`src/rtl/ro_puf_eval.sv`:
```
// ro_puf_eval: ring-oscillator PUF evaluation engine comparing challenge-selected oscillator pairs
// Ports:
//   clk, rst_n          clock; asynchronous active-high reset
//   start               evaluation request, sampled in IDLE only
//   challenge, window   base oscillator index and count-window length, captured on start
//   ro_in               raw oscillator outputs, asynchronous to clk
//   ro_en               enables for the pair under evaluation
//   busy, resp_valid    evaluation in progress; one-cycle completion pulse
//   resp, tie           per-bit response and equal-count flag
//   count_a, count_b    raw pair counts from the most recent compare
module ro_puf_eval #(
   parameter int NUM_RO     = 16,
   parameter int SEL_W      = 4,
   parameter int CNT_W      = 12,
   parameter int WIN_W      = 10,
   parameter int SETTLE_CYC = 4,
   parameter int RESP_BITS  = 8
) (
   input  logic                 clk,
   input  logic                 rst_n,
   input  logic                 start,
   input  logic [SEL_W-1:0]     challenge,
   input  logic [WIN_W-1:0]     window,
   input  logic [NUM_RO-1:0]    ro_in,
   output logic [NUM_RO-1:0]    ro_en,
   output logic                 busy,
   output logic                 resp_valid,
   output logic [RESP_BITS-1:0] resp,
   output logic [RESP_BITS-1:0] tie,
   output logic [CNT_W-1:0]     count_a,
   output logic [CNT_W-1:0]     count_b
);
   localparam int KW = RESP_BITS > 1 ? $clog2(RESP_BITS) : 1;
   localparam int SW = $clog2(SETTLE_CYC + 1);
   localparam int CW = WIN_W > SW ? WIN_W : SW;
   typedef enum logic [2:0] {IDLE, SETTLE, COUNT, COMPARE, DONE} state_t;
   state_t state, state_nx;
   logic [NUM_RO-1:0] s1, s2, s3, ev;
   logic [SEL_W-1:0] chal, a, b;
   logic [WIN_W-1:0] win;
   logic [KW-1:0] k;
   logic [CW-1:0] cyc, win_last;
   logic [CNT_W-1:0] cnt_a, cnt_b;
   logic [RESP_BITS-1:0] bit_k;
   logic last_cyc, last_bit;
   // pair indices wrap naturally in SEL_W bits
   assign a = chal + SEL_W'({k, 1'b0});
   assign b = a + SEL_W'(1);
   assign ev = s2 & ~s3;
   // a window of 0 runs for one cycle, same as 1
   assign win_last = (win == '0) ? '0 : CW'(win) - CW'(1);
   assign last_cyc = (state == SETTLE) ? (cyc == CW'(SETTLE_CYC - 1)) : (cyc == win_last);
   assign last_bit = (k == KW'(RESP_BITS - 1));
   assign bit_k = RESP_BITS'(1) << k;
   assign busy = (state != IDLE);
   assign resp_valid = (state == DONE);
   assign ro_en = (state == SETTLE || state == COUNT) ? ((NUM_RO'(1) << a) | (NUM_RO'(1) << b)) : '0;
   always_ff @(posedge clk or posedge rst_n) begin
      if (rst_n) begin
         s1 <= '0;
         s2 <= '0;
         s3 <= '0;
      end else begin
         s1 <= ro_in;
         s2 <= s1;
         s3 <= s2;
      end
   end
   always_ff @(posedge clk or posedge rst_n) begin
      if (rst_n) state <= IDLE;
      else state <= state_nx;
   end
   always_comb begin
      state_nx = state;
      case (state)
         IDLE:    state_nx = start ? SETTLE : IDLE;
         SETTLE:  state_nx = last_cyc ? COUNT : SETTLE;
         COUNT:   state_nx = last_cyc ? COMPARE : COUNT;
         COMPARE: state_nx = last_bit ? DONE : SETTLE;
         default: state_nx = IDLE;
      endcase
   end
   always_ff @(posedge clk or posedge rst_n) begin
      if (rst_n) begin
         chal    <= '0;
         win     <= '0;
         k       <= '0;
         cyc     <= '0;
         cnt_a   <= '0;
         cnt_b   <= '0;
         resp    <= '0;
         tie     <= '0;
         count_a <= '0;
         count_b <= '0;
      end else begin
         cyc <= (state != state_nx) ? '0 : cyc + CW'(1);
         case (state)
            IDLE: if (start) begin
               chal  <= challenge;
               win   <= window;
               k     <= '0;
               cnt_a <= '0;
               cnt_b <= '0;
            end
            COUNT: begin
               if (ev[a] && cnt_a != '1) cnt_a <= cnt_a + CNT_W'(1);
               if (ev[b] && cnt_b != '1) cnt_b <= cnt_b + CNT_W'(1);
            end
            COMPARE: begin
               resp    <= (resp & ~bit_k) | ((cnt_a > cnt_b) ? bit_k : '0);
               tie     <= (tie & ~bit_k) | ((cnt_a == cnt_b) ? bit_k : '0);
               count_a <= cnt_a;
               count_b <= cnt_b;
               cnt_a   <= '0;
               cnt_b   <= '0;
               if (!last_bit) k <= k + KW'(1);
            end
            default: ;
         endcase
      end
   end
endmodule

```
`config.mk`:
```
export PLATFORM = asap7
export DESIGN_NAME = ro_puf_eval
export DESIGN_NICKNAME = d
export VERILOG_FILES = /design/src/rtl/ro_puf_eval.sv
export SDC_FILE = /design/constraint.sdc
export NUM_CORES = 1
export LEC_CHECK = 0
export BUFFER_PORTS_ARGS = -buffer_cell BUFx2_ASAP7_75t_R
export CORE_UTILIZATION = 44
export CORNER = TC
export DETAILED_ROUTE_END_ITERATION = 16
export GPL_TIMING_DRIVEN = 0
export PLACE_DENSITY = 0.68
export SYNTH_ARGS = -nofsm -noshare
export SYNTH_HDL_FRONTEND = slang
export SYNTH_SLANG_ARGS = --single-unit
```
`constraint.sdc`:
```
# times in ps, capacitances in fF
create_clock -name clk -period 620 [get_ports clk]
set_clock_uncertainty 5 [all_clocks]
set_input_delay 62 -clock clk [delete_from_list [all_inputs] [get_ports clk]]
set_output_delay 62 -clock clk [all_outputs]
set_load 5 [all_outputs]
```
==> results of run 1 <==
-- where the power goes --
group          internal [mW]  switching [mW]
Combinational          0.316           0.351
Sequential             0.286          0.0386
Clock                  0.134           0.128
-- how the worst max path moves through the flow --
stage / startpoint / end / slack [ps] / cells after the start
2_1_floorplan: k[1]$_DFFE_PP0P_ / cnt_a[5]$_DFFE_PP0P_ / 133 / 9
3_5_place_dp: k[1]$_DFFE_PP0P_ / cnt_b[6]$_DFFE_PP0P_ / 72 / 10
4_1_cts: k[1]$_DFFE_PP0P_ / ro_en[4] / 32 / 7
5_1_grt: k[1]$_DFFE_PP0P_ / ro_en[4] / 2 / 7
3_3_place_gp: rst_n / count_a[0]$_DFFE_PP0P_ / 47 / 2
6_report: k[1]$_DFFE_PP0P_ / ro_en[12] / 35 / 7
-- worst reg2reg max path, stage delays in order, from the launching register on --
cell                     delay (ps)
DFFASRHQNx1_ASAP7_75t_R          79
INVx1_ASAP7_75t_R                44
FAx1_ASAP7_75t_R                123
INVx1_ASAP7_75t_R                75
XNOR2x2_ASAP7_75t_R              54
OA31x2_ASAP7_75t_R               26
AO32x1_ASAP7_75t_R               34
NOR3x1_ASAP7_75t_R               20
BUFx6f_ASAP7_75t_R               25
AND4x1_ASAP7_75t_R               32
AO21x2_ASAP7_75t_R               17
-- final cells by class --
class | count | area, µm²
tap | 114 | 3.32
clock inverter | 14 | 2.16
clock buffer | 18 | 3.57
multi-input combinational | 431 | 45.4
buffer | 34 | 2.70
timing repair buffer | 150 | 11.7
tie | 142 | 6.21
fill | 1279 | 105
inverter | 132 | 5.85
sequential | 142 | 53.8
-- Yosys cell counts (all sizes together), types with 3 or more instances --
master | n | area share, %
AO32 | 9 | 0.97
NAND2 | 39 | 3.2
OR5 | 4 | 0.43
DFFASRHQN | 142 | 50
AND2 | 21 | 1.7
MAJ | 7 | 0.87
AND3 | 36 | 2.9
OAI21 | 10 | 1.1
OR3 | 28 | 2.3
AND5 | 3 | 0.32
INV | 132 | 5.4
XOR2 | 10 | 1.5
AO22 | 3 | 0.39
XNOR2 | 25 | 3.7
AOI21 | 11 | 1.2
NOR2 | 21 | 1.7
OR4 | 15 | 1.4
NOR3 | 3 | 0.45
OR2 | 10 | 0.81
OA21 | 57 | 5.4
AND4 | 19 | 1.8
OA211 | 14 | 1.5
AO221 | 3 | 0.41
BUF | 34 | 2.5
AO21 | 71 | 5.8
-- per-layer routing --
metal  track usage [%]  vias up  routed length (µm)
M4                2.89       61                 181
M7                   0        -                   0
M3                16.0      356                1000
M2                19.8     4250                 818
M6                   0        2                   0
M1                   -     2943                   -
M5                1.92        2                  49
-- through the flow --
stage          hold slack (ps)  instances  area [µm²]  util [%]  worst slack [ps]
2_1_floorplan             41.6        881         114         -               133
3_3_place_gp              41.6       1084         124      51.5              47.4
3_5_place_dp              41.9       1086         125      51.9              72.2
4_1_cts                  0.566       1165         134      55.7              32.1
5_1_grt                  0.348       1177         135      56.1              2.08
6_report                  3.95       1177         135      56.1              34.5
-- sequential cells by signal, summed over array words and instances, names as in the netlist, 12 cells and up --
name / count
s2: 16
count_b: 12
cnt_a: 12
count_a: 12
s3: 16
cnt_b: 12
s1: 16
-- logic make-up after synthesis --
| logic type | after synthesis | synth area share [%] |
|---|---|---|
| simple gates | 200 | 17.2 |
| compound gates | 188 | 18.6 |
| buf+inv | 166 | 7.89 |
| flops | 142 | 49.9 |
| xor+xnor | 35 | 5.22 |
| fa+ha+maj | 8 | 1.06 |
| other cells | 1 | 0.0406 |
-- timing repair --
action,in CTS,in global routing
hold buffers,47,12
endpoints found under the hold margin,71,15
setup endpoints to repair,0,0
==> metrics.md, run 1 <==
| Metric | Value |
|---|---|
| CP cell instances | `INVx1 -> FAx1 -> INVx1 -> AND3x1 -> AO21x1 -> AND3x1 -> BUFx2` |
| Sequential fraction of the synthesis area | `between 40 and 50%` |
| Sort of element at the end of the critical path | `primary output` |
| Wire length of the first global-routing pass | `3300 µm` |
| Arr. time, crit path | `518 ps` |
| Achievable frequency | `1710 MHz` |
| Overall overflow remaining after global route | `0` |
| Via count of the first global-routing pass | `~7000` |
| DRC errors left | `0` |
| Via total after detailed routing | `roughly 7600` |
| Element type at the critical path start | `flop` |
| CTS clock-pin slew for the worst setup and hold paths | `roughly 18 ps` |
| Worst Reg2Reg Path Length in Cells | `10` |
| Category of the most critical setup path | `flop to primary output` |
| Tcrit/Tclk final | `a little over nine tenths` |
| Crit path max-delay family | `buffers and inverters` |
| Core region area | `between 200 and 250 µm²` |
| Chip Height | `17.7 µm` |
| Highest cell delay on the worst timing path | `about 120 ps` |
| Number of setup violations in the final report | `0` |
| Synth Register Bits | `142` |
| Initial DRT Pass Iterations | `4` |
| Number of setup buffers added after CTS | `0` |
| Number of failing hold endpoints at the final stage | `0` |
| Full die area | `~310 µm²` |
| Leading cell type in the layout, fill and taps excluded | `BUFx2_ASAP7_75t_R` |
| Share of async-settable or async-resettable flops after synthesis | `100%` |
| Crit Path Max Fanout | `9` |
| DRT iter0 DRCs | `~120` |
| Aggregate global-route resource usage | `8.23%` |
| Mean post-synth cell area | `~0.15 µm²` |
| Hold endpoint | `s1[10]$_DFF_PP0_` |
| Mapped Cells | `740` |
| Number of nets in the layout | `between 1000 and 1500` |
| # port buffers | `between 80 and 90` |
| Resized cells post-CTS | `0` |
| CTS root buf | `BUFx4_ASAP7_75t_R` |
| Fraction of layout instances using a drive strength above 1 | `roughly 36%` |
| Clock latency at the later pin of the worst-skew pair | `about 88 ps` |
| Die Width | `around 18 µm` |
| Slew at the pin closest to its max-slew limit | `about 130 ps` |
| Post-DP HPWL | `between 1500 and 2000 µm` |
| Startpoint of the lowest-slack hold path | `ro_in[10]` |
| Final wirelength | `2050 µm` |
| TritonCTS clock tree | `done` |
| Boundary Pins | `91` |
| Setup repair after global routing missed its margin | `no` |
| Total inserted antenna cells | `0` |
| Number of standard-cell rows in the floorplan | `57` |
| Worst hold stages | `3` |
| Buffers & Inverters on Critical Path | `3` |
| Slack of the worst reg-to-reg path | `between 60 and 70 ps` |
| Largest net degree at the start of global routing | `53` |
| Synth-to-layout area growth | `25.0%` |
| Number of nets still failing antenna checks after routing | `0` |
| Total CTS buffers | `17` |
| Total power per unit cell area | `9310 mW/mm²` |
| Starting Density | `between 40% and 50%` |
| Power, Total | `about 1.3 mW` |
| Via-to-Cell Ratio | `6.47` |
| Num Clock Sinks | `~140` |
| Max IR drop VDD | `between 0.004 and 0.005 V` |
| End of the worst register-to-register path | `cnt_b[8]$_DFFE_PP0P_` |
| Syn Std Cell Area | `about 110 µm²` |
| Number of library cell types mapped by synthesis | `44` |
| Required @ worst endpoint | `553 ps` |
| Final min period | `585 ps` |
| Buffer depth of the longest clock path | `2` |
| RePlAce Congestion | `about 0.57` |
| Result of the run | `finished, final reports clean` |
| Start of the worst register-to-register path | `k[1]$_DFFE_PP0P_` |
| Max Cap Violations | `0` |
| Final-layout setup total negative slack | `0 ps` |
| Type of the tightest min-delay check | `input pin to flop` |
| Wirelength per Cell | `approximately 1.7 µm` |
| Final slew viol count | `0` |
| H-tree lvl count | `4` |
| Master of the slowest instance on the critical path | `FAx1_ASAP7_75t_R` |
| Max-slew headroom at the worst pin | `between 50 and 60%` |
| Leakage power figure | `a little under 100 nW` |
| Yosys warning total | `1` |
| Prevailing post-synth register cell | `DFFASRHQNx1_ASAP7_75t_R` |
| Most frequent cells in the layout | `BUFx2_ASAP7_75t_R, DFFASRHQNx1_ASAP7_75t_R, TIEHIx1_ASAP7_75t_R` |
(Power assumes the default switching activity.)
==> inputs of run 2 (changes only) <==
- CELL_PAD_IN_SITES_DETAIL_PLACEMENT: unset -> 0
- CELL_PAD_IN_SITES_GLOBAL_PLACEMENT: unset -> 1
- PLACE_DENSITY: 0.68 -> 0.8
==> run 2 against run 1 <==
Sequential power about the same; final area decreased by 0.60%; total power about the same; wire length decreased by 0.59%.
==> metrics.md, run 2 (same netlist as run 1, synthesis figures left out) <==
| Metric | Value |
|---|---|
| Result of the run | `finished, final reports clean` |
| Core region area | `240 µm²` |
| Tcrit/Tclk final | `between 90% and 100%` |
| Resized cells post-CTS | `0` |
| Wire length of the first global-routing pass | `3270 µm` |
| Placement Setup Slack | `around 70 ps` |
| DRC errors left | `0` |
| Setup repair after global routing missed its margin | `no` |
| Boundary Pins | `a little over 90` |
| Element type at the critical path start | `flop` |
| Total inserted antenna cells | `0` |
| Sort of element at the end of the critical path | `primary output` |
| Clock latency at the later pin of the worst-skew pair | `roughly 84 ps` |
| Overall overflow remaining after global route | `0` |
| Fraction of layout instances using a drive strength above 1 | `35.0%` |
| Starting Density | `between 40 and 50%` |
| Max Cap Violations | `0` |
| Power, Total | `1.25 mW` |
| DRT iter0 DRCs | `200` |
| RePlAce Congestion | `approximately 0.57` |
| Chip Height | `around 18 µm` |
| Number of setup buffers added after CTS | `0` |
| Largest net degree at the start of global routing | `55` |
| Final min period | `a little under 600 ps` |
| Final slew viol count | `0` |
| Area of placed instances | `between 100 and 150 µm²` |
| Via-to-Cell Ratio | `6.45` |
| Required @ worst endpoint | `about 550 ps` |
| H-tree lvl count | `4` |
| Num Clock Sinks | `approximately 140` |
| TritonCTS clock tree | `done` |
| Gate power share | `between 50% and 60%` |
| Number of nets in the layout | `1072` |
| Leakage power figure | `around 100 nW` |
| Multi-input gate area in the final layout | `45.4 µm²` |
| Setup slack after layout | `a little over 30 ps` |
| Final-layout setup total negative slack | `0 ps` |
| Sequential power share | `~26%` |
| Leading cell type in the layout, fill and taps excluded | `BUFx2_ASAP7_75t_R` |
| CTS root buf | `BUFx4_ASAP7_75t_R` |
| Most frequent cells in the layout | `BUFx2_ASAP7_75t_R, DFFASRHQNx1_ASAP7_75t_R, TIEHIx1_ASAP7_75t_R` |
| Type of the tightest min-delay check | `input pin to flop` |
| Area taken by flip-flops and latches | `about 54 µm²` |
| Die Width | `between 15 and 20 µm` |
| Category of the most critical setup path | `flop to primary output` |
| Highest cell delay on the worst timing path | `around 120 ps` |
| Achievable frequency | `roughly 1700 MHz` |
| Slew at the pin closest to its max-slew limit | `about 140 ps` |
| Hold buffer count at CTS | `47` |
| Master of the slowest instance on the critical path | `FAx1_ASAP7_75t_R` |
| Leading registers by flop count | `s1 (16), s2 (16), s3 (16)` |
| Filler instances | `roughly 1300` |
| Synth-to-layout area growth | `24.2%` |
| Crit path max-delay family | `buffers and inverters` |
| Buffer depth of the longest clock path | `2` |
| Max-slew headroom at the worst pin | `56.6%` |
| Crit Path Max Fanout | `9` |
| Full die area | `~310 µm²` |
| Core Util, Final | `a little under three fifths` |
| Buffers & Inverters on Critical Path | `3` |
| Total CTS buffers | `17` |
| Power share of the clock group | `a little over a fifth` |
| Total power per unit cell area | `about 9400 mW/mm²` |
| Arr. time, crit path | `~520 ps` |
| CP cell instances | `INVx1 -> FAx1 -> INVx1 -> AND3x1 -> AO21x1 -> AND3x1 -> BUFx2` |
| Wirelength per Cell | `~1.8 µm` |
| Max IR drop VDD | `0.00345 V` |
| Post-DP HPWL | `roughly 1500 µm` |
| # port buffers | `89` |
| Initial DRT Pass Iterations | `3` |
| Final wirelength | `2040 µm` |
| Via count of the first global-routing pass | `roughly 6700` |
| Fraction of power spent switching nets | `just over 40%` |
| Final design area excluding fillers | `~130 µm²` |
| Number of setup violations in the final report | `0` |
| Number of failing hold endpoints at the final stage | `0` |
| Aggregate global-route resource usage | `approximately 8.1%` |
| Number of standard-cell rows in the floorplan | `57` |
| Via total after detailed routing | `7509` |
| CTS clock-pin slew for the worst setup and hold paths | `roughly 17 ps` |
| Number of nets still failing antenna checks after routing | `0` |
| Switching pwr | `just over 0.5 mW` |
| Internal power contribution | `about 0.74 mW` |
-- run 2: cell count changes in the layout (fill, tap and decap cells not counted), sizes merged --
cell / delta
BUF: -10
INV: -2
-- run 2: tightest hold or removal path, stage by stage --
cell and delay, ps:
BUFx2_ASAP7_75t_R 15, BUFx2_ASAP7_75t_R 17, BUFx2_ASAP7_75t_R 17
-- run 2: layer usage --
| metal | routed length [µm] | GRT usage [%] | part of all wire [%] | vias up |
|---|---|---|---|---|
| M1 | - | - | - | 2920 |
| M2 | 827 | 19.7 | 41 | 4206 |
| M3 | 998 | 15.9 | 49 | 330 |
| M4 | 166 | 2.50 | 8.1 | 53 |
| M5 | 47 | 1.98 | 2.3 | 0 |
| M6 | 0 | 0 | 0 | 0 |
| M7 | 0 | 0 | 0 | - |
-- run 2: per-stage QoR --
step                hold WS [ps]  std cells
floorplan                   41.6        881
global placement            41.7       1084
detailed placement          41.9       1086
CTS                         3.74       1165
global route                1.35       1165
finish                      6.63       1165
-- run 2: power groups by stage --
stage               Sequential, mW  Clock [mW]  Combinational, mW
floorplan                    0.325           0              0.556
global placement             0.331           0              0.658
detailed placement           0.329           0              0.662
CTS                          0.324       0.267              0.668
global route                 0.328       0.276              0.694
finish                       0.324       0.264              0.666
-- run 2: area by class of cell --
cell class	count	share of cell area (%)
Clock buffer	20	2.95
Tap cell	114	2.48
Buffer	34	2.01
Inverter	132	4.37
Tie cell	142	4.64
Clock inverter	12	1.38
Multi-Input combinational cell	431	33.9
Sequential cell	142	40.2
Timing Repair Buffer	138	8.06
-- run 2: final timing paths --
kind                                         to  slack [ps]  depth (start not counted)              from
setup / recovery                      ro_en[12]          31                          7  k[1]$_DFFE_PP0P_
hold / removal                  s1[1]$_DFF_PP0_           7                          3          ro_in[1]
setup reg to reg           cnt_b[8]$_DFFE_PP0P_          64                         10  k[1]$_DFFE_PP0P_
hold reg to reg                 s2[5]$_DFF_PP0_          37                          1   s1[5]$_DFF_PP0_
max in group asynchronous  cnt_a[5]$_DFFE_PP0P_         491                          4             rst_n
min in group asynchronous    win[3]$_DFFE_PP0P_           9                          3             rst_n
==> inputs of run 3 (changes only) <==
- CAP_MARGIN: unset -> 20
- RECOVER_POWER: unset -> 25
==> run 3 against run 2 <==
The flow now finishes with violations (max-slew violations); final cell count did not move; count of clock-buffer cells in the layout unchanged; sequential power is essentially flat; total power barely moved; global-route usage unchanged; first-iteration DRC count unchanged.
==> metrics.md, run 3 (same netlist as run 1, synthesis figures left out) <==
| Metric | Value |
|---|---|
| Result of the run | `complete, but fails checks` |
| Failing checks | `max-slew violations` |
| Tcrit/Tclk final | `95.0%` |
| Worst hold margin | `~6.6 ps` |
| Largest net degree at the start of global routing | `55` |
| Sequential power share | `between 20 and 30%` |
| Overall overflow remaining after global route | `0` |
| Total CTS buffers | `17` |
| Total inserted antenna cells | `0` |
| Die Width | `17.7 µm` |
| CP cell instances | `INVx1 -> FAx1 -> INVx1 -> AND3x1 -> AO21x1 -> AND3x1 -> BUFx2` |
| Master of the slowest instance on the critical path | `FAx1_ASAP7_75t_R` |
| Initial DRT Pass Iterations | `3` |
| Fraction of layout instances using a drive strength above 1 | `between 30% and 40%` |
| H-tree lvl count | `4` |
| Resized cells post-CTS | `0` |
| RePlAce Congestion | `around 0.57` |
| Power share of the clock group | `approximately a fifth` |
| Leading cell type in the layout, fill and taps excluded | `BUFx2_ASAP7_75t_R` |
| Buffers & Inverters on Critical Path | `3` |
| Starting Density | `44.9%` |
| Via-to-Cell Ratio | `roughly 6.4` |
| Number of setup violations in the final report | `0` |
| Switching pwr | `between 0.5 and 0.6 mW` |
| Number of failing hold endpoints at the final stage | `0` |
| Full die area | `about 310 µm²` |
| Leading registers by flop count | `s1 (16), s2 (16), s3 (16)` |
| Achievable frequency | `roughly 1700 MHz` |
| Leakage power figure | `a little under 100 nW` |
| Area taken by flip-flops and latches | `approximately 54 µm²` |
| Internal power contribution | `approximately 0.74 mW` |
| Logic depth of the worst path, buffers included | `7` |
| Arr. time, crit path | `~520 ps` |
| Buffer depth of the longest clock path | `2` |
| Total power per unit cell area | `approximately 9400 mW/mm²` |
| Setup repair after global routing missed its margin | `no` |
| Category of the most critical setup path | `flop to primary output` |
| Core region area | `240 µm²` |
| CTS clock-pin slew for the worst setup and hold paths | `17 ps` |
| Final-layout setup total negative slack | `0 ps` |
| Number of standard-cell rows in the floorplan | `57` |
| Element type at the critical path start | `flop` |
| Type of the tightest min-delay check | `input pin to flop` |
| Wirelength per Cell | `~1.8 µm` |
| CTS root buf | `BUFx4_ASAP7_75t_R` |
| Number of setup buffers added after CTS | `0` |
| Synth-to-layout area growth | `24.2%` |
| Gate power share | `between 50% and 60%` |
| Fraction of power spent switching nets | `40.6%` |
| DRT iter0 DRCs | `200` |
| Number of nets in the layout | `1072` |
| Final min period | `~600 ps` |
| Most frequent cells in the layout | `BUFx2_ASAP7_75t_R, DFFASRHQNx1_ASAP7_75t_R, TIEHIx1_ASAP7_75t_R` |
| Worst hold stages | `3` |
| Boundary Pins | `approximately 90` |
| Final wirelength | `2040 µm` |
| TritonCTS clock tree | `done` |
| Max IR drop VDD | `approximately 0.0035 V` |
| Chip Height | `between 15 and 20 µm` |
| Multi-input gate area in the final layout | `45.4 µm²` |
| Wire length of the first global-routing pass | `~3300 µm` |
| Number of nets still failing antenna checks after routing | `0` |
| Final slew viol count | `44` |
| Via count of the first global-routing pass | `roughly 6700` |
| Hold buffer count at CTS | `47` |
| Crit Path Max Fanout | `9` |
| Worst Reg2Reg Path Length in Cells | `10` |
| Crit path max-delay family | `buffers and inverters` |
| # port buffers | `89` |
| Num Clock Sinks | `between 100 and 150` |
| Filler instances | `roughly 1300` |
| Slew at the pin closest to its max-slew limit | `between 300 and 400 ps` |
| Post-DP HPWL | `1510 µm` |
| DRC errors left | `0` |
| Aggregate global-route resource usage | `roughly 8.1%` |
| Max Cap Violations | `0` |
| Via total after detailed routing | `~7500` |
| Max-slew headroom at the worst pin | `-19.9%` |
| Sort of element at the end of the critical path | `primary output` |
| Highest cell delay on the worst timing path | `around 120 ps` |
| Clock latency at the later pin of the worst-skew pair | `between 80 and 90 ps` |
| Required @ worst endpoint | `between 500 and 600 ps` |
run 3: metrics by stage:
step	instance area, µm²	power, mW	cells	util (%)	worst slack, ps
floorplan	114	0.881	881	-	133
global placement	124	0.988	1084	51.5	46.6
detailed placement	125	0.991	1086	51.9	69.1
CTS	134	1.26	1165	55.8	28.6
global route	134	1.30	1165	55.7	5.71
finish	134	1.25	1165	55.7	30.9
run 3: worst paths after layout:
check	slack, ps	to	from
setup / recovery	31	ro_en[12]	k[1]$_DFFE_PP0P_
setup reg to reg	64	cnt_b[8]$_DFFE_PP0P_	k[1]$_DFFE_PP0P_
hold reg to reg	37	s2[5]$_DFF_PP0_	s1[5]$_DFF_PP0_
min in group asynchronous	86	win[3]$_DFFE_PP0P_	rst_n
max in group asynchronous	342	cnt_a[5]$_DFFE_PP0P_	rst_n
hold / removal	7	s1[1]$_DFF_PP0_	ro_in[1]
run 3: power by group through the flow:
| stage | logic (mW) | clock network, mW | registers [mW] |
|---|---|---|---|
| floorplan | 0.556 | 0 | 0.325 |
| global placement | 0.658 | 0 | 0.331 |
| detailed placement | 0.662 | 0 | 0.329 |
| CTS | 0.668 | 0.267 | 0.324 |
| global route | 0.694 | 0.276 | 0.328 |
| finish | 0.666 | 0.264 | 0.324 |
run 3: worst register-to-register path, delay by kind of cell, from the launching register on:
kind,cells,stage delay [ps]
XOR/XNOR,1,55
adder cells (fa/ha/maj),1,124
AO/OA/AOI/OAI,3,77
flip-flops,1,79
AND/OR/NAND/NOR,2,51
buffers and inverters,3,145
run 3: layer usage:
metal | vias up | wire (µm) | GRT usage, %
M7 | - | 0 | 0
M6 | 0 | 0 | 0
M5 | 0 | 47 | 1.98
M4 | 53 | 166 | 2.50
M3 | 330 | 998 | 15.9
M2 | 4210 | 827 | 19.7
M1 | 2920 | - | -
run 3: area by class of cell:
class | count | area share (%)
multi-input cells | 431 | 33.9
inverters | 132 | 4.34
repair buffers | 138 | 8.06
clock inverters | 12 | 1.38
well taps | 114 | 2.48
tie cells | 142 | 4.64
plain buffers | 34 | 2.02
clock buffers | 20 | 2.95
flip-flops and latches | 142 | 40.2
